--- src/rtl/bp_pkg.sv ---
// Shared types and helpers for the bimodal/gshare branch predictor.
// Counter helpers work on a 4-bit container; callers slice down to their CTR_WIDTH.
package bp_pkg;

  typedef enum logic {BP_BIMODAL = 1'b0, BP_GSHARE = 1'b1} bp_mode_e;

  localparam int unsigned CTR_MAX_W  = 4;
  localparam int unsigned PC_ALIGN_W = 2;

  // Weakly not-taken: one below the taken threshold.
  function automatic logic [CTR_MAX_W-1:0] ctr_init(input int unsigned w);
    return CTR_MAX_W'((1 << (w - 1)) - 1);
  endfunction

  function automatic logic [CTR_MAX_W-1:0] ctr_sat(input logic [CTR_MAX_W-1:0] ctr,
                                                   input logic taken,
                                                   input int unsigned w);
    logic [CTR_MAX_W-1:0] top;
    top = CTR_MAX_W'((1 << w) - 1);
    if (taken) return (ctr == top) ? ctr : ctr + CTR_MAX_W'(1);
    else       return (ctr == '0)  ? ctr : ctr - CTR_MAX_W'(1);
  endfunction

  function automatic int unsigned tag_w(input int unsigned data_w, input int unsigned btb_depth);
    return data_w - $clog2(btb_depth) - PC_ALIGN_W;
  endfunction

endpackage

--- src/rtl/branch_predictor_gshare_if.sv ---
// Fetch/execute side bundle of the branch predictor: lookup, prediction,
// training update and the resolved-branch statistics.
interface branch_predictor_gshare_if #(
  parameter int DATA_WIDTH = 32,
  parameter int GHR_WIDTH  = 6
);
  logic                  lookup_valid;
  logic [DATA_WIDTH-1:0] lookup_pc;
  logic                  pred_valid;
  logic                  pred_taken;
  logic [DATA_WIDTH-1:0] pred_target;
  logic [GHR_WIDTH-1:0]  pred_ghr;
  logic                  update_valid;
  logic [DATA_WIDTH-1:0] update_pc;
  logic [GHR_WIDTH-1:0]  update_ghr;
  logic                  update_taken;
  logic [DATA_WIDTH-1:0] update_target;
  logic                  update_mispredict;
  logic [31:0]           branch_count;
  logic [31:0]           mispredict_count;

  modport master (
    output lookup_valid, lookup_pc,
    output update_valid, update_pc, update_ghr, update_taken, update_target, update_mispredict,
    input  pred_valid, pred_taken, pred_target, pred_ghr,
    input  branch_count, mispredict_count
  );

  modport slave (
    input  lookup_valid, lookup_pc,
    input  update_valid, update_pc, update_ghr, update_taken, update_target, update_mispredict,
    output pred_valid, pred_taken, pred_target, pred_ghr,
    output branch_count, mispredict_count
  );
endinterface

--- src/rtl/bp_sat_counter_table.sv ---
// Pattern history table of saturating counters: one combinational read port,
// one training port, and write-first forwarding when both hit the same entry.
module bp_sat_counter_table
  import bp_pkg::*;
#(
  parameter  int DEPTH     = 64,
  parameter  int CTR_WIDTH = 2,
  localparam int IDX_W     = $clog2(DEPTH)
) (
  input  logic                 clk,
  input  logic                 rst,
  input  logic [IDX_W-1:0]     rd_idx,
  output logic [CTR_WIDTH-1:0] rd_ctr,
  input  logic                 wr_en,
  input  logic [IDX_W-1:0]     wr_idx,
  input  logic                 wr_taken
);

  localparam logic [CTR_WIDTH-1:0] INIT = CTR_WIDTH'(ctr_init(CTR_WIDTH));

  logic [CTR_WIDTH-1:0] mem [DEPTH];
  logic [CTR_MAX_W-1:0] wr_ext;
  logic [CTR_WIDTH-1:0] wr_ctr;

  always_comb begin
    wr_ext = ctr_sat(CTR_MAX_W'(mem[wr_idx]), wr_taken, CTR_WIDTH);
    wr_ctr = wr_ext[CTR_WIDTH-1:0];
    rd_ctr = (wr_en && (wr_idx == rd_idx)) ? wr_ctr : mem[rd_idx];
  end

  always_ff @(posedge clk or negedge rst) begin
    if (!rst) begin
      for (int i = 0; i < DEPTH; i++) mem[i] <= INIT;
    end else if (wr_en) begin
      mem[wr_idx] <= wr_ctr;
    end
  end

endmodule

--- src/rtl/branch_predictor_gshare.sv ---
// Fetch-stage direction/target predictor: PHT (bimodal or gshare index),
// direct-mapped BTB, non-speculative GHR and saturating resolve statistics.
module branch_predictor_gshare
  import bp_pkg::*;
#(
  parameter int DATA_WIDTH = 32,
  parameter int PHT_DEPTH  = 64,
  parameter int CTR_WIDTH  = 2,
  parameter int GHR_WIDTH  = 6,
  parameter int BTB_DEPTH  = 16,
  parameter int MODE       = 1
) (
  input  logic                     clk,
  input  logic                     rst,
  branch_predictor_gshare_if.slave bus
);

  localparam int PHT_IDX_W = $clog2(PHT_DEPTH);
  localparam int BTB_IDX_W = $clog2(BTB_DEPTH);
  localparam int TAG_W     = int'(tag_w(DATA_WIDTH, BTB_DEPTH));
  localparam bit GSHARE    = (MODE == int'(BP_GSHARE));

  logic [GHR_WIDTH-1:0]  ghr;
  logic [31:0]           branch_cnt;
  logic [31:0]           mispredict_cnt;

  logic [PHT_IDX_W-1:0]  pht_rd_idx_p0, pht_wr_idx;
  logic [CTR_WIDTH-1:0]  ctr_p0;
  logic [BTB_IDX_W-1:0]  btb_rd_idx_p0, btb_wr_idx;
  logic [TAG_W-1:0]      rd_tag_p0, wr_tag;
  logic                  btb_write, hit_p0;
  logic [DATA_WIDTH-1:0] hit_target_p0;

  logic                  btb_valid  [BTB_DEPTH];
  logic [TAG_W-1:0]      btb_tag    [BTB_DEPTH];
  logic [DATA_WIDTH-1:0] btb_target [BTB_DEPTH];

  logic                  vld_p1, taken_p1;
  logic [DATA_WIDTH-1:0] target_p1;
  logic [GHR_WIDTH-1:0]  ghr_p1;

  logic unused_bits;
  assign unused_bits = ^{bus.update_pc[1:0], bus.update_ghr};

  function automatic logic [PHT_IDX_W-1:0] pht_index(input logic [PHT_IDX_W-1:0] pc_idx,
                                                     input logic [GHR_WIDTH-1:0] hist);
    return GSHARE ? (pc_idx ^ PHT_IDX_W'(hist)) : pc_idx;
  endfunction

  // Stage p0: index, PHT read and BTB match, with same-cycle training forwarded.
  always_comb begin
    pht_rd_idx_p0 = pht_index(bus.lookup_pc[PHT_IDX_W+1:2], ghr);
    pht_wr_idx    = pht_index(bus.update_pc[PHT_IDX_W+1:2], bus.update_ghr);
    btb_rd_idx_p0 = bus.lookup_pc[BTB_IDX_W+1:2];
    btb_wr_idx    = bus.update_pc[BTB_IDX_W+1:2];
    rd_tag_p0     = bus.lookup_pc[DATA_WIDTH-1:BTB_IDX_W+2];
    wr_tag        = bus.update_pc[DATA_WIDTH-1:BTB_IDX_W+2];
    btb_write     = bus.update_valid && bus.update_taken;
    hit_p0        = btb_valid[btb_rd_idx_p0] && (btb_tag[btb_rd_idx_p0] == rd_tag_p0);
    hit_target_p0 = btb_target[btb_rd_idx_p0];
    if (btb_write && (btb_wr_idx == btb_rd_idx_p0)) begin
      hit_p0        = (wr_tag == rd_tag_p0);
      hit_target_p0 = bus.update_target;
    end
  end

  bp_sat_counter_table #(
    .DEPTH     (PHT_DEPTH),
    .CTR_WIDTH (CTR_WIDTH)
  ) pht (
    .clk      (clk),
    .rst      (rst),
    .rd_idx   (pht_rd_idx_p0),
    .rd_ctr   (ctr_p0),
    .wr_en    (bus.update_valid),
    .wr_idx   (pht_wr_idx),
    .wr_taken (bus.update_taken)
  );

  always_ff @(posedge clk or negedge rst) begin
    if (!rst) begin
      for (int i = 0; i < BTB_DEPTH; i++) btb_valid[i] <= 1'b0;
    end else if (btb_write) begin
      btb_valid[btb_wr_idx] <= 1'b1;
    end
  end

  always_ff @(posedge clk) begin
    if (btb_write) begin
      btb_tag[btb_wr_idx]    <= wr_tag;
      btb_target[btb_wr_idx] <= bus.update_target;
    end
  end

  always_ff @(posedge clk or negedge rst) begin
    if (!rst) begin
      ghr            <= '0;
      branch_cnt     <= '0;
      mispredict_cnt <= '0;
    end else if (bus.update_valid) begin
      ghr <= GHR_WIDTH'({ghr, bus.update_taken});
      if (branch_cnt != '1) branch_cnt <= branch_cnt + 32'd1;
      if (bus.update_mispredict && (mispredict_cnt != '1)) mispredict_cnt <= mispredict_cnt + 32'd1;
    end
  end

  // Stage p1: registered prediction; data holds when no lookup was presented.
  always_ff @(posedge clk or negedge rst) begin
    if (!rst) begin
      vld_p1    <= 1'b0;
      taken_p1  <= 1'b0;
      target_p1 <= '0;
      ghr_p1    <= '0;
    end else begin
      vld_p1 <= bus.lookup_valid;
      if (bus.lookup_valid) begin
        taken_p1  <= ctr_p0[CTR_WIDTH-1] & hit_p0;
        target_p1 <= hit_p0 ? hit_target_p0 : bus.lookup_pc + DATA_WIDTH'(4);
        ghr_p1    <= ghr;
      end
    end
  end

  assign bus.pred_valid       = vld_p1;
  assign bus.pred_taken       = taken_p1;
  assign bus.pred_target      = target_p1;
  assign bus.pred_ghr         = ghr_p1;
  assign bus.branch_count     = branch_cnt;
  assign bus.mispredict_count = mispredict_cnt;

endmodule

--- src/flat_wrapper.sv ---
// flat-port wrapper written by rule: the top's interface ports become plain ports
module branch_predictor_gshare_flat import bp_pkg::*;
#(
  parameter int DATA_WIDTH = 32,
  parameter int PHT_DEPTH  = 64,
  parameter int CTR_WIDTH  = 2,
  parameter int GHR_WIDTH  = 6,
  parameter int BTB_DEPTH  = 16,
  parameter int MODE       = 1
)
  (clk, rst, bus_lookup_valid, bus_lookup_pc, bus_update_valid, bus_update_pc, bus_update_ghr, bus_update_taken, bus_update_target, bus_update_mispredict, bus_pred_valid, bus_pred_taken, bus_pred_target, bus_pred_ghr, bus_branch_count, bus_mispredict_count);
  branch_predictor_gshare_if #(.DATA_WIDTH(DATA_WIDTH), .GHR_WIDTH(GHR_WIDTH)) bus_i ();
  input  logic clk;
  input  logic rst;
  input wire logic [$bits(bus_i.lookup_valid)-1:0] bus_lookup_valid;
  input wire logic [$bits(bus_i.lookup_pc)-1:0] bus_lookup_pc;
  input wire logic [$bits(bus_i.update_valid)-1:0] bus_update_valid;
  input wire logic [$bits(bus_i.update_pc)-1:0] bus_update_pc;
  input wire logic [$bits(bus_i.update_ghr)-1:0] bus_update_ghr;
  input wire logic [$bits(bus_i.update_taken)-1:0] bus_update_taken;
  input wire logic [$bits(bus_i.update_target)-1:0] bus_update_target;
  input wire logic [$bits(bus_i.update_mispredict)-1:0] bus_update_mispredict;
  output wire logic [$bits(bus_i.pred_valid)-1:0] bus_pred_valid;
  output wire logic [$bits(bus_i.pred_taken)-1:0] bus_pred_taken;
  output wire logic [$bits(bus_i.pred_target)-1:0] bus_pred_target;
  output wire logic [$bits(bus_i.pred_ghr)-1:0] bus_pred_ghr;
  output wire logic [$bits(bus_i.branch_count)-1:0] bus_branch_count;
  output wire logic [$bits(bus_i.mispredict_count)-1:0] bus_mispredict_count;
  assign bus_i.lookup_valid = bus_lookup_valid;
  assign bus_i.lookup_pc = bus_lookup_pc;
  assign bus_i.update_valid = bus_update_valid;
  assign bus_i.update_pc = bus_update_pc;
  assign bus_i.update_ghr = bus_update_ghr;
  assign bus_i.update_taken = bus_update_taken;
  assign bus_i.update_target = bus_update_target;
  assign bus_i.update_mispredict = bus_update_mispredict;
  assign bus_pred_valid = bus_i.pred_valid;
  assign bus_pred_taken = bus_i.pred_taken;
  assign bus_pred_target = bus_i.pred_target;
  assign bus_pred_ghr = bus_i.pred_ghr;
  assign bus_branch_count = bus_i.branch_count;
  assign bus_mispredict_count = bus_i.mispredict_count;
  branch_predictor_gshare #(.DATA_WIDTH(DATA_WIDTH), .PHT_DEPTH(PHT_DEPTH), .CTR_WIDTH(CTR_WIDTH), .GHR_WIDTH(GHR_WIDTH), .BTB_DEPTH(BTB_DEPTH), .MODE(MODE)) u_core (.clk(clk), .rst(rst), .bus(bus_i));
endmodule
--- config.mk ---
export PLATFORM = ihp-sg13g2
export DESIGN_NAME = branch_predictor_gshare_flat
export DESIGN_NICKNAME = d
export VERILOG_FILES = /design/src/rtl/bp_pkg.sv /design/src/rtl/branch_predictor_gshare_if.sv /design/src/rtl/bp_sat_counter_table.sv /design/src/rtl/branch_predictor_gshare.sv /design/src/flat_wrapper.sv
export SDC_FILE = /design/constraint.sdc
export NUM_CORES = 2
export LEC_CHECK = 0
export BUFFER_PORTS_ARGS = -buffer_cell sg13g2_buf_2
export CAP_MARGIN = 40
export CORE_MARGIN = 20
export CORE_UTILIZATION = 40
export CTS_CLUSTER_SIZE = 7
export DETAILED_ROUTE_END_ITERATION = 8
export PLACE_DENSITY = 0.54
export SLEW_MARGIN = 0
export SYNTH_ARGS = -nofsm -noshare
export SYNTH_HDL_FRONTEND = slang
export SYNTH_HIERARCHICAL = 1
export SYNTH_SLANG_ARGS = --single-unit
--- constraint.sdc ---
create_clock -name clk -period 4.8 [get_ports clk]
set_input_delay 0.24 -clock clk [delete_from_list [all_inputs] [get_ports clk]]
set_output_delay 0.24 -clock clk [all_outputs]
set_load 0.01 [all_outputs]
==> results.ini <==
[sta]
worst_pin_slew_ns = 1.33
setup_slack_ns = 1.78
hold_violations = 0
max_freq_ghz = 0.331
fin_crit_ns = 3.02
fin_crit_sh = 0.629
finClkSkew_ns = 0.0250
drv_slew = 0
grt_setup_unrepaired = no
drv_fanout = 1
tns_ns = 0
finalSetupViolations = 0
slew_headroom = 0.470

[floorplanning]
die-height_um = 552
tapcell.inserted = 0
rows = 134
start_util = 0.405
dieWidth_um = 552
core_um2 = 259000
die_area_um2 = 305000
ios = 212

[critical_path]
cp.arrival_ns = 3.34
cp-end-kind = register
startpoint = bus_lookup_pc[2]
worst_ep_required_time_ns = 5.12
path_max_fanout = 8
path_class = input pin to register
startpoint_type = input pin
worstReg2RegStart = u_core/ghr[0]

[worst_hold_path]
worstHoldPathType = input pin to register
hold_start = bus_update_target[11]

[final_layout]
finish.utilization = 0.477
finish.instance_area_um2 = 124000
antenna_cells = 0
final_cell_mix = dfrbpq_1 (1182), mux2_1 (1130), tiehi (928)
fillers = 14100
nets = 5687
syn_to_final_growth_pct = 17.7
layout_commonest_cell = dfrbpq_1
drive_gt1_frac = 0.0890

[outcome]
status = finished with violations
violations = max-fanout violations

[clocking]
h-tree-depth = 5
worstSkewPairLatency_ns = 0.44
cts_buffers = 218
post_cts_resize_count = 0
cts_tree = done
ctsRootBufferMaster = buf_16
clockBufferDepth = 4
path_clk_slew_ns = 0.02
cts.sinks = 1182

[pwr]
ir_drop_mv = 7.40
power-per-cell-area_nw_per_um2 = 242
p_leak_nw = 9370

[synthesis]
syn_area_um2 = 105000
ys_warn_count = 5
netlist_instances = 4126
syn_avg_cell_area_um2 = 25.4

[place]
gp_congestion = 0.480
io_buffers = 209
post-place-ws_ns = 1.26
dp_hpwl_mm = 169
placed_area_um2 = 112000

[route]
wl_per_cell_um = 40.6
drtIter0Drc = 1436
drtAntennaViolNets = 0
finalWirelength_mm = 227
vias_per_cell = 6.23
dr.pass1.iters = 5
drc = 0
vias = 34800

[global_routing]
grtUsageTotal = 0.0946
grt_pass1_vias = 38200
grt_first_pass_wirelength_mm = 324
antenna_found_initial = 1
grt_remaining_overflow = 0
grt_max_degree = 17

[job]
cap_violations = 0

-- power breakdown --
part	internal, mW	switching (mW)
clock	6.87	3.26
sequential	15.9	0.695
combinational	1.83	1.30
total	24.6	5.26
-- worst max-delay path, cell delays in order --
cell and delay, ns:
buf_2 0.18, buf_2 0.20, buf_4 0.18, buf_2 0.22
buf_2 0.23, buf_1 0.33, mux2_1 0.24, mux2_1 0.19
xnor2_1 0.11, nand4_1 0.16, nor2_1 0.17, nand4_1 0.26
buf_1 0.21, nand2_2 0.20, mux2_1 0.21
-- timing repair --
| action | 4_1_cts | 5_1_grt |
|---|---|---|
| hold buffers | 52 | 0 |
| setup buffers | 0 | 0 |
| hold endpoints to repair | 113 | 0 |
-- area by class of cell --
| cell class | instances | area, µm² | share of cell area |
|---|---|---|---|
| clock buffers | 227 | 10300 | 0.0833 |
| tie cells | 928 | 6740 | 0.0545 |
| clock inverters | 1 | 5.44 | 0.0000441 |
| repair buffers | 776 | 6580 | 0.0533 |
| multi-input cells | 2442 | 41800 | 0.339 |
| flip-flops and latches | 1182 | 57900 | 0.469 |
| inverters | 31 | 187 | 0.00151 |
-- registers in the layout, indices dropped and copies added, names as in the netlist --
signal	flops
u_core/ghr	6
u_core/btb_valid	16
u_core/bus.pred_taken	1
u_core/bus.mispredict_count	32
u_core/pht/mem	128
u_core/btb_tag	416
u_core/bus.branch_count	32
u_core/bus.pred_valid	1
u_core/bus.pred_target	32
u_core/bus.pred_ghr	6
u_core/btb_target	512
-- worst paths after layout --
kind	endpoint	slack, ns	cells after the start
max	u_core/bus.pred_target[28]	1.78	15
min	u_core/btb_target[7][11]	0.1	2
max reg2reg	u_core/bus.pred_taken	2.20	11
min reg2reg	u_core/pht/mem[4]	0.28	2
max in group asynchronous	u_core/bus.branch_count[23]	2.91	8
min in group asynchronous	u_core/pht/mem[102]	0.46	2
-- per-stage QoR --
step	cells	hold slack, ns	total power, mW
final	5587	0.0962	29.9
after global routing	5587	0.00147	30.8
after CTS	5587	0.00145	30.0
after detailed placement	5307	0.276	19.8
after global placement	5307	0.272	19.7
after floorplan	5053	0.260	18.9
-- metal layers --
metal	part of all wire	vias up	GRT usage	routed length (µm)
Metal5	0	-	0	0
Metal4	0.013	0	0.000905	2940
Metal3	0.48	365	0.166	108000
Metal2	0.51	16300	0.216	115000
Metal1	-	18100	-	-
Power figures use the tool's default switching activity.
